===== config.mk =====
export PLATFORM = ihp-sg13g2
export DESIGN_NAME = apb_cmd_master
export DESIGN_NICKNAME = d
export VERILOG_FILES = /design/src/rtl/apb_cmd_master.sv
export SDC_FILE = /design/constraint.sdc
export NUM_CORES = 1
export LEC_CHECK = 0
export ABC_AREA = 1
export ABC_CLOCK_PERIOD_IN_PS = 1000
export BUFFER_PORTS_ARGS = -buffer_cell sg13g2_buf_2
export CAP_MARGIN = 15
export CORE_MARGIN = 20
export CORE_UTILIZATION = 52
export CTS_CLUSTER_SIZE = 4
export DETAILED_ROUTE_END_ITERATION = 12
export PLACE_DENSITY = 0.76
export SYNTH_ARGS = -nofsm -noshare
export SYNTH_HDL_FRONTEND = slang
export SYNTH_SLANG_ARGS = --single-unit

===== constraint.sdc =====
create_clock -name apb_clk_i -period 1 [get_ports apb_clk_i]
set_input_delay 0.05 -clock apb_clk_i [delete_from_list [all_inputs] [get_ports apb_clk_i]]
set_output_delay 0.05 -clock apb_clk_i [all_outputs]
set_load 0.005 [all_outputs]

===== src/rtl/apb_cmd_master.sv =====
// APB4 master fed by a valid/ready command stream through a small FIFO, one response per command.
// Optional ACCESS-phase timeout: define APB_CMD_MASTER_TIMEOUT_EN.
module apb_cmd_master #(
  parameter int ADDR_W      = 32,
  parameter int DATA_W      = 32,
  parameter int FIFO_DEPTH  = 4,
  parameter int TIMEOUT_CYC = 16,
  localparam int STRB_W     = DATA_W / 8,
  localparam int LVL_W      = $clog2(FIFO_DEPTH) + 1
) (
  input  logic              apb_clk_i,
  input  logic              apb_resetn_i,
  input  logic              cmd_valid_i,
  output logic              cmd_ready_o,
  input  logic              cmd_write_i,
  input  logic [ADDR_W-1:0] cmd_addr_i,
  input  logic [DATA_W-1:0] cmd_wdata_i,
  input  logic [STRB_W-1:0] cmd_strb_i,
  input  logic [2:0]        cmd_prot_i,
  output logic [LVL_W-1:0]  fifo_level_o,
  output logic              rsp_valid_o,
  input  logic              rsp_ready_i,
  output logic [DATA_W-1:0] rsp_rdata_o,
  output logic              rsp_err_o,
  output logic              rsp_timeout_o,
  output logic [ADDR_W-1:0] apb_addr_o,
  output logic              apb_sel_o,
  output logic              apb_enable_o,
  output logic              apb_write_o,
  output logic [STRB_W-1:0] apb_strb_o,
  output logic [2:0]        apb_prot_o,
  output logic [DATA_W-1:0] apb_wdata_o,
  input  logic              apb_ready_i,
  input  logic [DATA_W-1:0] apb_rdata_i,
  input  logic              apb_slverr_i
);

  localparam int PTR_W = $clog2(FIFO_DEPTH);

  if ((DATA_W != 8 && DATA_W != 16 && DATA_W != 32 && DATA_W != 64) ||
      FIFO_DEPTH < 2 || (FIFO_DEPTH & (FIFO_DEPTH - 1)) != 0 || TIMEOUT_CYC < 1) begin : g_bad_param
    $error("apb_cmd_master: illegal parameter combination");
  end

  typedef enum logic [1:0] {IDLE, SETUP, ACCESS} state_t;

  typedef struct packed {
    logic              write;
    logic [2:0]        prot;
    logic [STRB_W-1:0] strb;
    logic [ADDR_W-1:0] addr;
    logic [DATA_W-1:0] wdata;
  } cmd_t;

  state_t           state, state_next;
  cmd_t             mem [FIFO_DEPTH];
  cmd_t             head;
  logic [PTR_W-1:0] wr_ptr, rd_ptr;
  logic [LVL_W-1:0] level;
  logic             full, empty, push, pop;
  logic             start, done, timeout_hit;

  // ---------------- command FIFO ----------------
  assign full         = (level == LVL_W'(FIFO_DEPTH));
  assign empty        = (level == '0);
  assign cmd_ready_o  = apb_resetn_i && !full;
  assign push         = cmd_valid_i && cmd_ready_o;
  assign pop          = done;
  assign head         = mem[rd_ptr];
  assign fifo_level_o = level;

  always_ff @(posedge apb_clk_i) begin
    if (push) begin
      mem[wr_ptr] <= '{write: cmd_write_i, prot: cmd_prot_i, strb: cmd_strb_i,
                       addr: cmd_addr_i, wdata: cmd_wdata_i};
    end
  end

  always_ff @(posedge apb_clk_i) begin
    if (!apb_resetn_i) begin
      wr_ptr <= '0;
      rd_ptr <= '0;
      level  <= '0;
    end else begin
      if (push) wr_ptr <= wr_ptr + 1'b1;
      if (pop)  rd_ptr <= rd_ptr + 1'b1;
      case ({push, pop})
        2'b10:   level <= level + 1'b1;
        2'b01:   level <= level - 1'b1;
        default: level <= level;
      endcase
    end
  end

  // ---------------- transfer FSM ----------------
  always_ff @(posedge apb_clk_i) begin
    if (!apb_resetn_i) state <= IDLE;
    else               state <= state_next;
  end

  always_comb begin
    state_next = state;
    start      = 1'b0;
    done       = 1'b0;
    case (state)
      IDLE: begin
        if (!empty && (!rsp_valid_o || rsp_ready_i)) begin
          state_next = SETUP;
          start      = 1'b1;
        end
      end
      SETUP:   state_next = ACCESS;
      ACCESS: begin
        if (apb_ready_i || timeout_hit) begin
          state_next = IDLE;
          done       = 1'b1;
        end
      end
      default: state_next = IDLE;
    endcase
  end

  assign apb_sel_o    = (state != IDLE);
  assign apb_enable_o = (state == ACCESS);

  // Address/control are latched on SETUP entry and deliberately left untouched in IDLE.
  always_ff @(posedge apb_clk_i) begin
    if (!apb_resetn_i) begin
      apb_addr_o  <= '0;
      apb_write_o <= 1'b0;
      apb_strb_o  <= '0;
      apb_prot_o  <= '0;
      apb_wdata_o <= '0;
    end else if (start) begin
      apb_addr_o  <= head.addr;
      apb_write_o <= head.write;
      apb_strb_o  <= head.write ? head.strb : '0;
      apb_prot_o  <= head.prot;
      apb_wdata_o <= head.wdata;
    end
  end

  // ---------------- optional ACCESS timeout ----------------
`ifdef APB_CMD_MASTER_TIMEOUT_EN
  localparam int TC_W = $clog2(TIMEOUT_CYC + 1);
  logic [TC_W-1:0] wait_cnt;

  always_ff @(posedge apb_clk_i) begin
    if (!apb_resetn_i)                          wait_cnt <= '0;
    else if (state == SETUP)                    wait_cnt <= '0;
    else if (state == ACCESS && !apb_ready_i)   wait_cnt <= wait_cnt + 1'b1;
  end

  // Fires on the TIMEOUT_CYC-th stalled ACCESS cycle; a PREADY in that cycle still completes normally.
  assign timeout_hit = (state == ACCESS) && !apb_ready_i && (wait_cnt == TC_W'(TIMEOUT_CYC - 1));
`else
  assign timeout_hit = 1'b0;
`endif

  // ---------------- response buffer ----------------
  always_ff @(posedge apb_clk_i) begin
    if (!apb_resetn_i) begin
      rsp_valid_o   <= 1'b0;
      rsp_rdata_o   <= '0;
      rsp_err_o     <= 1'b0;
      rsp_timeout_o <= 1'b0;
    end else if (done) begin
      rsp_valid_o   <= 1'b1;
      rsp_rdata_o   <= (apb_write_o || timeout_hit) ? '0 : apb_rdata_i;
      rsp_err_o     <= timeout_hit ? 1'b1 : apb_slverr_i;
      rsp_timeout_o <= timeout_hit;
    end else if (rsp_ready_i) begin
      rsp_valid_o   <= 1'b0;
    end
  end

endmodule


Yosys cells after proc, flatten, opt, wreduce, memory -nomap -nowiden. Memory sizes are Yosys's and may differ from the RTL's. A register that Yosys moved wholly into a read port is not among the register bits. Index checks and enable logic that the tools add are counted.

Register bits after elaboration: 115. RAM bits: 288. Output and inout bits: 113. Logic and storage cells: 53. Memories: 1.

Add/subtract/negate cells: 4. Eq/ne operators: 7. Muxes and demuxes: 16. Reduce and logical (&&, ||, !) cells: 13.

Memory list: mem (depth 4, bits a word 72, read ports 1, clocked after memory_dff 1, wr ports 1, RTL line 56) `cmd_t mem [FIFO_DEPTH];`.

Operators by type and width (count): two-way mux 32 bit (1); two-way mux 1 bit (8); two-way mux 2 bit (4); case mux 2 bit (3 select lines) (1); case mux 3 bit (2 select lines) (1); nonzero test 2 bit (3); adder 2 x 1 -> 2 bit, second input constant (2); equality test 2 x 1 -> 1 bit, second input constant (2); equality test 2 bit, second input constant (2); two-way mux 4 bit (1); adder 3 x 1 -> 3 bit, second input constant (1); equality test 3 bit, second input constant (1); logical AND 1 bit (3); zero test 1 bit (3); zero test 3 bit (1); subtractor 3 x 1 -> 3 bit, second input constant (1); zero test 2 bit (1); != test 2 x 1 -> 1 bit, second input constant (1); != test 2 bit, second input constant (1); AND reduction 2 bit (1); logical OR 1 bit (1).

Logic depth before layout (Yosys ltp). Gate-level depths: netlist of run 1.

Depth after elaboration: 6. Gate-level depth with buffers: 10. Depth with buffers taken out: 9.

Worst setup path before layout of run 1. No wires, ideal clock.

Path kind: register -> register. Start point: register level[0], in the netlist fifo_level_o[0]. End point: memory mem[1][61] (netlist bit). Data arrival time: 940 ps. Data required time: 874 ps. Slack: -67 ps. Cell stages (with the launch flop): 11. Path buffers: 4. Period minus slack after synthesis: 1067 ps. Cell sequence: dfrbpq_1 > nor2_2 > nand2_1 > nand3_1 > buf_4 > nor2_2 > nand2_2 > buf_8 > buf_16 > buf_8 > o21ai_1.

Cells in the longest elaborated chain, start to end: 6.

RTL lines: start, declared (RTL line 59) `logic [LVL_W-1:0] level;`; start signal, assigned (RTL line 88) `2'b10: level <= level + 1'b1;`; start signal, assigned (RTL line 89) `2'b01: level <= level - 1'b1;`; start signal, assigned (RTL line 90) `default: level <= level;`; equality test 3 bit (RTL line 64) `assign full = (level == LVL_W'(FIFO_DEPTH));`; zero test 1 bit (RTL line 66) `assign cmd_ready_o = apb_resetn_i && !full;`; logical AND 1 bit (RTL line 66); logical AND 1 bit (RTL line 67) `assign push = cmd_valid_i && cmd_ready_o;`; two-way mux 1 bit (RTL line 73) `if (push) begin`; two-way mux 1 bit (not written as such) (RTL line 74) `mem[wr_ptr] <= '{write: cmd_write_i, prot: cmd_prot_i, strb: cmd_strb_i,`; end, declared (RTL line 56).

Every way passes these cells.

Final worst setup path of run 1.
Start point: register level[0], in the netlist fifo_level_o[0]. End point: memory mem[2][27] (netlist bit).

Same word-level chain as after synthesis.

==> results of run 1 <==
cells in the final DEF, fill, tap and decap left out, drive strengths merged:
master	n
and3	2
tielo	1
buf	735
a21oi	180
nand2	307
xnor2	1
o21ai	370
nand3	14
nor2b	2
dlygate4sd3	108
tiehi	405
a22oi	67
dfrbpq	405
nor2	46
inv	160
nand4	1
nor3	35
nand2b	75
mux2	67
cell usage after synthesis (23+ instances only):
cell type,count,share of area (%)
a21oi_1,180,4.9
a22oi_1,67,2.2
buf_1,50,1.1
buf_2,43,1.2
buf_4,23,1.0
dfrbpq_1,405,59
inv_1,154,2.5
mux2_1,67,3.6
nand2_1,305,6.6
nand2b_1,75,2.0
nor2_1,44,0.95
nor3_1,35,0.95
o21ai_1,370,10
cells by family (layout without fill, tap and decap cells):
family / count (synthesis) / in the layout / share of synthesized area [%]
AND/OR/NAND/NOR: 482 / 482 / 11.2
AO/OA/AOI/OAI: 617 / 617 / 17.1
multiplexers: 67 / 67 / 3.63
XOR/XNOR: 1 / 1 / 0.0434
buffers and inverters: 303 / 1003 / 8.67
other: 2 / 406 / 0.0434
flip-flops: 405 / 405 / 59.3
cell type report:
cell class              instances  area [um^2]
fillers                      1611         9190
clock inverters                 2         12.7
repair buffers                708        13000
tie cells                     406         2950
inverters                     158          889
clock buffers                 135         5870
flip-flops and latches        405        19900
multi-input cells            1167        11500
worst min-delay path: cells and delay by family:
kind / cells / cell delay, ns
buf+inv: 3 / 0.22
simple gates: 3 / 0.16
through the flow:
step	utilization (%)	std cells	power [W]
after global placement	64.2	2671	0.0358
final	85.5	2981	0.0662
after detailed placement	64.3	2675	0.0362
after floorplan	-	2281	0.0322
after CTS	81.1	2948	0.0632
after global routing	85.5	2981	0.0676
layer usage:
metal | GRT usage, % | vias up
Metal1 | - | 8444
Metal2 | 35.0 | 9479
Metal3 | 17.5 | 1614
Metal4 | 1.35 | 43
Metal5 | 0 | -
power by group:
group | switching, W | total, W | internal (W)
Sequential | 0.00176 | 0.0288 | 0.0270
Clock | 0.00735 | 0.0260 | 0.0186
Combinational | 0.00569 | 0.0114 | 0.00573
final timing paths:
path | to
hold / removal | wr_ptr[0]$_SDFFE_PN0P_
setup / recovery | mem[2][27]$_DFFE_PP_
setup reg to reg | mem[2][27]$_DFFE_PP_
hold reg to reg | mem[1][20]$_DFFE_PP_
repair_timing:
item                                    CTS  global route
setup buffers                            30            37
pin swaps                                24            65
hold endpoints to repair                326             4
gates resized for setup                 244           296
hold buffers                            107             1
endpoints found under the setup margin  400           406
flip-flops by register name, indices dropped and copies added (netlist names), named ones only:
name / count
apb_addr_o: 32
apb_prot_o: 3
apb_strb_o: 4
apb_wdata_o: 32
apb_write_o: 1
fifo_level_o: 3
mem: 288
rd_ptr: 2
rsp_err_o: 1
rsp_rdata_o: 32
rsp_valid_o: 1
state: 2
wr_ptr: 2
==> impl_metrics.ini, run 1 <==
[power_and_ir_drop]
ir_worst_vdd_mv = 26.7
power_density_nw_per_um2 = 1220
leakage_nw = 1280

[floorplanning]
rows = 66
ios = 223
core-area_um2 = 63200
taps = 0
die_area_um2 = 86200
start_util_pct = 52.9
die_w_um = 294
chipHeight_um = 294

[clock_network]
numCtsBuffers = 119
tritoncts = done
insertion_delay_ns = 0.43
numClockSinks = 405
htree_levels = 4
clockBufferDepth = 3
clk_pin_slew_ns = 0.02
root_buffer = buf_8

[logic_synthesis]
syn-cell-area_um2 = 33500
yosysUniqueCellTypes = 25
synth_ff_type = dfrbpq_1
syn_area_per_cell_um2 = 17.8
synth_cells = 1877
ys_warn_count = 1
ys_seq_area_share_pct = 59.3
ys_ff_latch = 405

[run_status]
status = finished with violations
failed_checks = fanout limit, setup timing

[worst_setup_path]
cp_num_buf_inv = 6
reg2reg_slack_ns = -0.39
cp-end-kind = flop
crit_cells = 11
start_kind = flop
worst_path_max_delay_cell = dfrbpq_2
crit_type = reg2reg
critPathMaxStageDelay_ns = 0.19
r2r_cells = 11
critical_path_required_ns = 1.26
crit_path_cell_trace = nor2_2 > nand2_2 > nand3_1 > buf_4 > inv_2 > nand3_1 > buf_2 > buf_8 > buf_16 > buf_16 > o21ai_1
cp_max_fo = 8
cp.arrival_ns = 1.66
crit_family = buffers and inverters
r2r-start = fifo_level_o[0]$_SDFFE_PN0P_
crit_start = fifo_level_o[0]$_SDFFE_PN0P_

[hold_path]
whs_path_depth = 6
hold_path_class = in2reg
hold_start = apb_resetn_i

[timing]
tightest_slew_ns = 0.352
fin_tns_setup_ns = -98.20
fin_crit_ns = 1.39
max-slew-margin-rel_pct = 86.0
setup_viol = 405
period_share_pct = 139
finClkSkew_ns = 0.0115
rsz0062_at_grt = true
fmax_mhz = 718
drv_slew = 0
drv_fanout = 1
whs_ns = 0.0603
worst_slack_ns = -0.392
hold_viol_final = 0

[routing]
wl_metal2_um = 56300
drtIter0Drc = 2077
drtPass1Iterations = 5
detail-route-antenna-nets = 0
dr_wl_metal3_um = 38200
wire_per_inst_um = 36.8
via_per_inst = 6.57
drt_wl_total_um = 110000
topRoutingLayerUsed = Metal5
vias = 19600
metal4WireLength_um = 14900
drc_errors = 0

[placed_design]
dp_hpwl_um = 51400
pre_cts_ws_ns = -0.380
port_buffers = 221
place.gp.congestion = 0.502
placed_area_um2 = 40600

[global_routing]
antenna_found_initial = 0
grt-ovfl-total = 0
grt_pass1_vias = 17500
grt_pass1_wl_um = 131000
grt_max_degree = 17
grtUsageTotal_pct = 13.0

[layout]
syn_to_final_growth_pct = 61.5
n_antenna_cell = 0
fin_nets = 3075
design_area_um2 = 54000
final_layout_size_suffix_gt1_share_pct = 27.6

[flow_run]
maxCapViolations = 0
No activity file was read; power rests on OpenSTA's default activity.
==> inputs of run 2 (changes only) <==
--- a/config.mk
+++ b/config.mk
@@ -14,6 +14,7 @@
 export CTS_CLUSTER_SIZE = 4
 export DETAILED_ROUTE_END_ITERATION = 12
 export PLACE_DENSITY = 0.76
+export SETUP_SLACK_MARGIN = 0.15
 export SYNTH_ARGS = -nofsm -noshare
 export SYNTH_HDL_FRONTEND = slang
 export SYNTH_SLANG_ARGS = --single-unit
==> run 2 against run 1 <==
The flow finishes with violations (hold timing, fanout limit, setup timing). Critical path depth did not move. Final cell count rose by 0.17%. Via count fell by 5.0%. Sequential power barely moved. Wire length fell by 8.7%. Sequential share of layout area fell by 0.17 points. Maximum frequency rose by 1.7%. Clock skew rose by 0.0055 ns. Critical endpoint is now mem[0][2]$_DFFE_PP_. Largest power group unchanged. Highest routed layer unchanged.
==> impl_metrics.ini, run 2 (same netlist as run 1, synthesis figures left out) <==
[routing]
metal4WireLength_um = 10000
wire_per_inst_um = 33.5
drtIter0Drc = 1656
drt_wl_total_um = 100000
drc_errors = 0
detail-route-antenna-nets = 0
wl_metal2_um = 53900
via_per_inst = 6.23
vias = 18600
dr_wl_metal3_um = 36100
drtPass1Iterations = 5

[layout]
final-seq-area_um2 = 19800
design_area_um2 = 54300
final_layout_size_suffix_gt1_share_pct = 28.6
largest-register = mem
final_common_cell = tiehi
num-fill-cells = 1610
fin_nets = 3081
final_cell_mix = tiehi (405), dfrbpq_1 (400), o21ai_1 (370)
largest_reg_flops = 288
n_antenna_cell = 0
multi_input_area_um2 = 11600
syn_to_final_growth_pct = 62.2

[floorplanning]
rows = 66
ios = 223
chipHeight_um = 294
core-area_um2 = 63200
taps = 0
die_w_um = 294
die_area_um2 = 86200
start_util_pct = 52.9

[timing]
whs_ns = -0.0228
worst_slack_ns = -0.369
fmax_mhz = 731
rsz0062_at_grt = true
period_share_pct = 137
drv_fanout = 1
tightest_slew_ns = 0.260
max-slew-margin-rel_pct = 89.6
hold_viol_final = 1
setup_viol = 405
drv_slew = 0
finClkSkew_ns = 0.0170
fin_crit_ns = 1.37

[worst_setup_path]
cp-end-kind = flop
r2r_cells = 11
cp_num_buf_inv = 6
crit_cells = 11
cp_max_fo = 8
r2r-start = fifo_level_o[0]$_SDFFE_PN0P_
critical_path_required_ns = 1.27
r2r-end = mem[0][2]$_DFFE_PP_
start_kind = flop
critPathMaxStageDelay_ns = 0.19
crit_family = buffers and inverters
cp.arrival_ns = 1.64
crit_path_cell_trace = nor2_2 > nand2_2 > nand3_1 > buf_4 > inv_4 > nand3_1 > buf_2 > buf_8 > buf_16 > buf_16 > o21ai_1
crit_type = reg2reg
worst_path_max_delay_cell = dfrbpq_2
reg2reg_slack_ns = -0.37

[global_routing]
grt_max_degree = 17
grt_pass1_vias = 17600
grt-ovfl-total = 0
grtUsageTotal_pct = 13.1
antenna_found_initial = 0
grt_pass1_wl_um = 132000

[power_and_ir_drop]
power_density_nw_per_um2 = 1210
leakage_nw = 1270
ir_worst_vdd_mv = 27.1
p_total_w = 0.0654

[placed_design]
placed_area_um2 = 40800
port_buffers = 221
pre_cts_ws_ns = -0.339
place.gp.congestion = 0.506
dp_hpwl_um = 52700

[clock_network]
clk_pin_slew_ns = 0.02
root_buffer = buf_8
numClockSinks = 405
tritoncts = done
clockBufferDepth = 3
htree_levels = 4
insertion_delay_ns = 0.43
numCtsBuffers = 119

[hold_path]
whs_endpoint = rsp_valid_o$_SDFFE_PN0P_
hold_path_class = in2reg
whs_path_depth = 5
hold_start = rsp_ready_i

[run_status]
status = finished with violations
failed_checks = hold timing, fanout limit, setup timing

[flow_run]
maxCapViolations = 0
## run 2: area by class of cell
cell class                      count  share of cell area [%]
Clock buffer                      134                    10.8
Timing Repair Buffer              714                    24.1
Clock inverter                      2                  0.0234
Sequential cell                   405                    36.6
Multi-Input combinational cell   1167                    21.4
Tie cell                          406                    5.43
Inverter                          158                    1.64
## run 2: worst min-delay path, stage by stage
cell and delay (ns):
buf_2 0.05, nor2b_1 0.07, buf_1 0.10, inv_1 0.05, a21oi_1 0.06
## run 2: repair_timing
| action | CTS | global route |
|---|---|---|
| pin swaps | 24 | 49 |
| setup endpoints to repair | 409 | 423 |
| hold buffers | 106 | 1 |
| gates resized for setup | 308 | 227 |
| endpoints found under the hold margin | 326 | 5 |
| gates cloned | 0 | 0 |
| setup buffers | 30 | 23 |
## run 2: worst max path at each step
| stage | from | to | slack [ns] |
|---|---|---|---|
| finish | fifo_level_o[0]$_SDFFE_PN0P_ | mem[0][2]$_DFFE_PP_ | -0.37 |
| global route | fifo_level_o[0]$_SDFFE_PN0P_ | mem[0][16]$_DFFE_PP_ | -0.42 |
| CTS | fifo_level_o[1]$_SDFFE_PN0P_ | mem[3][25]$_DFFE_PP_ | -0.20 |
| detailed placement | fifo_level_o[0]$_SDFFE_PN0P_ | mem[0][11]$_DFFE_PP_ | -0.34 |
| global placement | fifo_level_o[0]$_SDFFE_PN0P_ | mem[3][4]$_DFFE_PP_ | -0.16 |
| floorplan | fifo_level_o[0]$_SDFFE_PN0P_ | mem[1][11]$_DFFE_PP_ | -0.04 |
## run 2: metal layers
metal	vias up	share of wire (%)	GRT usage, %
Metal1	8461	-	-
Metal2	8945	54	35.7
Metal3	1186	36	17.7
Metal4	11	10	1.09
Metal5	-	0.043	0
## run 2: through the flow
| stage | instances | setup TNS (ns) | utilization, % | hold slack [ns] |
|---|---|---|---|---|
| global placement | 2685 | -40.30 | 64.5 | 0.246 |
| finish | 2986 | -88.73 | 85.8 | -0.0228 |
| CTS | 2962 | -50.59 | 82.6 | -0.153 |
| detailed placement | 2690 | -65.43 | 64.6 | 0.244 |
| global route | 2986 | -112.52 | 85.8 | -0.0657 |
| floorplan | 2281 | -6.92 | - | 0.177 |
## run 2: report_power, final
group | switching, W | internal (W)
combinational | 0.00548 | 0.00551
clock | 0.00712 | 0.0186
sequential | 0.00169 | 0.0270
==> inputs of run 3 (changes only) <==
--- a/config.mk
+++ b/config.mk
@@ -9,6 +9,7 @@
 export ABC_CLOCK_PERIOD_IN_PS = 1000
 export BUFFER_PORTS_ARGS = -buffer_cell sg13g2_buf_2
 export CAP_MARGIN = 15
+export CORE_ASPECT_RATIO = 0.9
 export CORE_MARGIN = 20
 export CORE_UTILIZATION = 52
 export CTS_CLUSTER_SIZE = 4
==> run 3 against run 2 <==
The run still ends with hold timing, fanout limit, setup timing unresolved. Maximum frequency down 2.4%. Combinational power up 17%. Design area about the same. Via count up 5.0%. Wire length up 6.1%. Clock-buffer cell count up 5. Worst hold slack worse by 0.073 ns. Core utilization up 0.90 points. Flip-flop and latch count unchanged. Largest cell class unchanged. Largest power group unchanged. Highest routed layer unchanged.
==> impl_metrics.ini, run 3 (same netlist as run 1, synthesis figures left out) <==
[run_status]
status = finished with violations
failed_checks = hold timing, fanout limit, setup timing

[routing]
drtPass1Iterations = 5
drc_errors = 0
wire_per_inst_um = 35.4
drt_wl_total_um = 106000
detail-route-antenna-nets = 0
drtIter0Drc = 1639
vias = 19500
via_per_inst = 6.52

[layout]
final_cell_mix = tiehi (405), dfrbpq_1 (396), o21ai_1 (370)
final_layout_size_suffix_gt1_share_pct = 28.0
largest-register = mem
fin_nets = 3087
n_antenna_cell = 0
syn_to_final_growth_pct = 62.1
instances_no_fill = 2997
design_area_um2 = 54300
final_core_util_pct = 86.7
final_common_cell = tiehi
largest_reg_flops = 288

[worst_setup_path]
crit_type = reg2reg
crit_start = fifo_level_o[1]$_SDFFE_PN0P_
cp-end-kind = flop
start_kind = flop
r2r-start = fifo_level_o[1]$_SDFFE_PN0P_
cp_max_fo = 7
cp.arrival_ns = 1.63
critical_path_required_ns = 1.23
r2r_cells = 11
r2r-end = mem[0][52]$_DFFE_PP_
reg2reg_slack_ns = -0.40

[timing]
hold_viol_final = 1
period_share_pct = 140
drv_fanout = 1
worst_slack_ns = -0.402
fin_crit_ns = 1.40
finClkSkew_ns = 0.0146
max-slew-margin-rel_pct = 89.9
fmax_mhz = 713
whs_ns = -0.0960
rsz0062_at_grt = true
fin_tns_setup_ns = -91.35
drv_slew = 0
setup_viol = 400
tightest_slew_ns = 0.254

[placed_design]
dp_hpwl_um = 51400
port_buffers = 221
placed_area_um2 = 40800
place.gp.congestion = 0.511
place_inst = 2660

[floorplanning]
ios = 223
taps = 0
die_area_um2 = 86300
die_w_um = 307
core-area_um2 = 62500
chipHeight_um = 281
start_util_pct = 53.5
rows = 62

[clock_network]
numCtsBuffers = 119
root_buffer = buf_8
htree_levels = 4
clk_pin_slew_ns = 0.02
numClockSinks = 405
clockBufferDepth = 3
tritoncts = done
insertion_delay_ns = 0.42

[power_and_ir_drop]
power_density_nw_per_um2 = 1250
leakage_nw = 1230
ir_worst_vdd_mv = 22.2
p_total_w = 0.0676

[hold_path]
whs_path_depth = 4
hold_start = rsp_ready_i
hold_path_class = in2reg
whs_endpoint = rsp_valid_o$_SDFFE_PN0P_

[global_routing]
grtUsageTotal_pct = 13.1
grt-ovfl-total = 0
antenna_found_initial = 0
grt_max_degree = 17
grt_pass1_vias = 17500
grt_pass1_wl_um = 132000

[flow_run]
maxCapViolations = 0
## run 3: worst max-delay path, stage by stage, from the launching register on
cell and delay (ns):
dfrbpq_2 0.19, nor2_2 0.05, nand2_1 0.03, nand3_1 0.07, buf_4 0.10, buf_8 0.08
inv_8 0.02, nand3_1 0.11, buf_8 0.15, buf_16 0.10, buf_16 0.08, o21ai_1 0.22
## run 3: cell type report
cell class | instances | area [um^2]
fillers | 1519 | 8290
repair buffers | 720 | 13000
flip-flops and latches | 405 | 19900
tie cells | 406 | 2950
clock buffers | 139 | 5900
multi-input cells | 1167 | 11600
clock inverters | 2 | 12.7
inverters | 158 | 914
## run 3: worst max-delay path by stage
stage | endpoint | slack [ns] | depth (start not counted)
6_report | mem[0][52]$_DFFE_PP_ | -0.40 | 11
5_1_grt | mem[0][52]$_DFFE_PP_ | -0.48 | 11
4_1_cts | mem[1][4]$_DFFE_PP_ | -0.23 | 12
3_5_place_dp | mem[1][2]$_DFFE_PP_ | -0.34 | 11
3_3_place_gp | apb_wdata_o[4]$_SDFFE_PN0P_ | -0.22 | 9
2_1_floorplan | mem[1][11]$_DFFE_PP_ | -0.04 | 10
## run 3: metrics by stage
stage	hold slack, ns	setup slack [ns]
5_1_grt	-0.133	-0.484
4_1_cts	-0.144	-0.231
6_report	-0.0960	-0.402
3_3_place_gp	0.245	-0.225
2_1_floorplan	0.177	-0.0396
3_5_place_dp	0.254	-0.344
## run 3: per-layer routing
layer   up-vias  GRT usage [%]  share of wire [%]  wire length, um
Metal5        -              0              0.092               98
Metal4       12           1.03                 11            12100
Metal3     1504           17.3                 35            37500
Metal2     9537           36.3                 53            56500
Metal1     8481              -                  -                -
## run 3: report_power, final
group / switching [W] / internal [W] / total (W)
clock: 0.00722 / 0.0187 / 0.0259
combinational: 0.00608 / 0.00686 / 0.0129
sequential: 0.00179 / 0.0270 / 0.0288
## run 3: what timing repair did
item                       in CTS  in global routing
setup buffers                  35                 53
resized for setup             318                198
setup endpoints to repair     410                416
hold buffers                  107                  1
hold endpoints to repair      327                  5
pin swaps                      33                 65
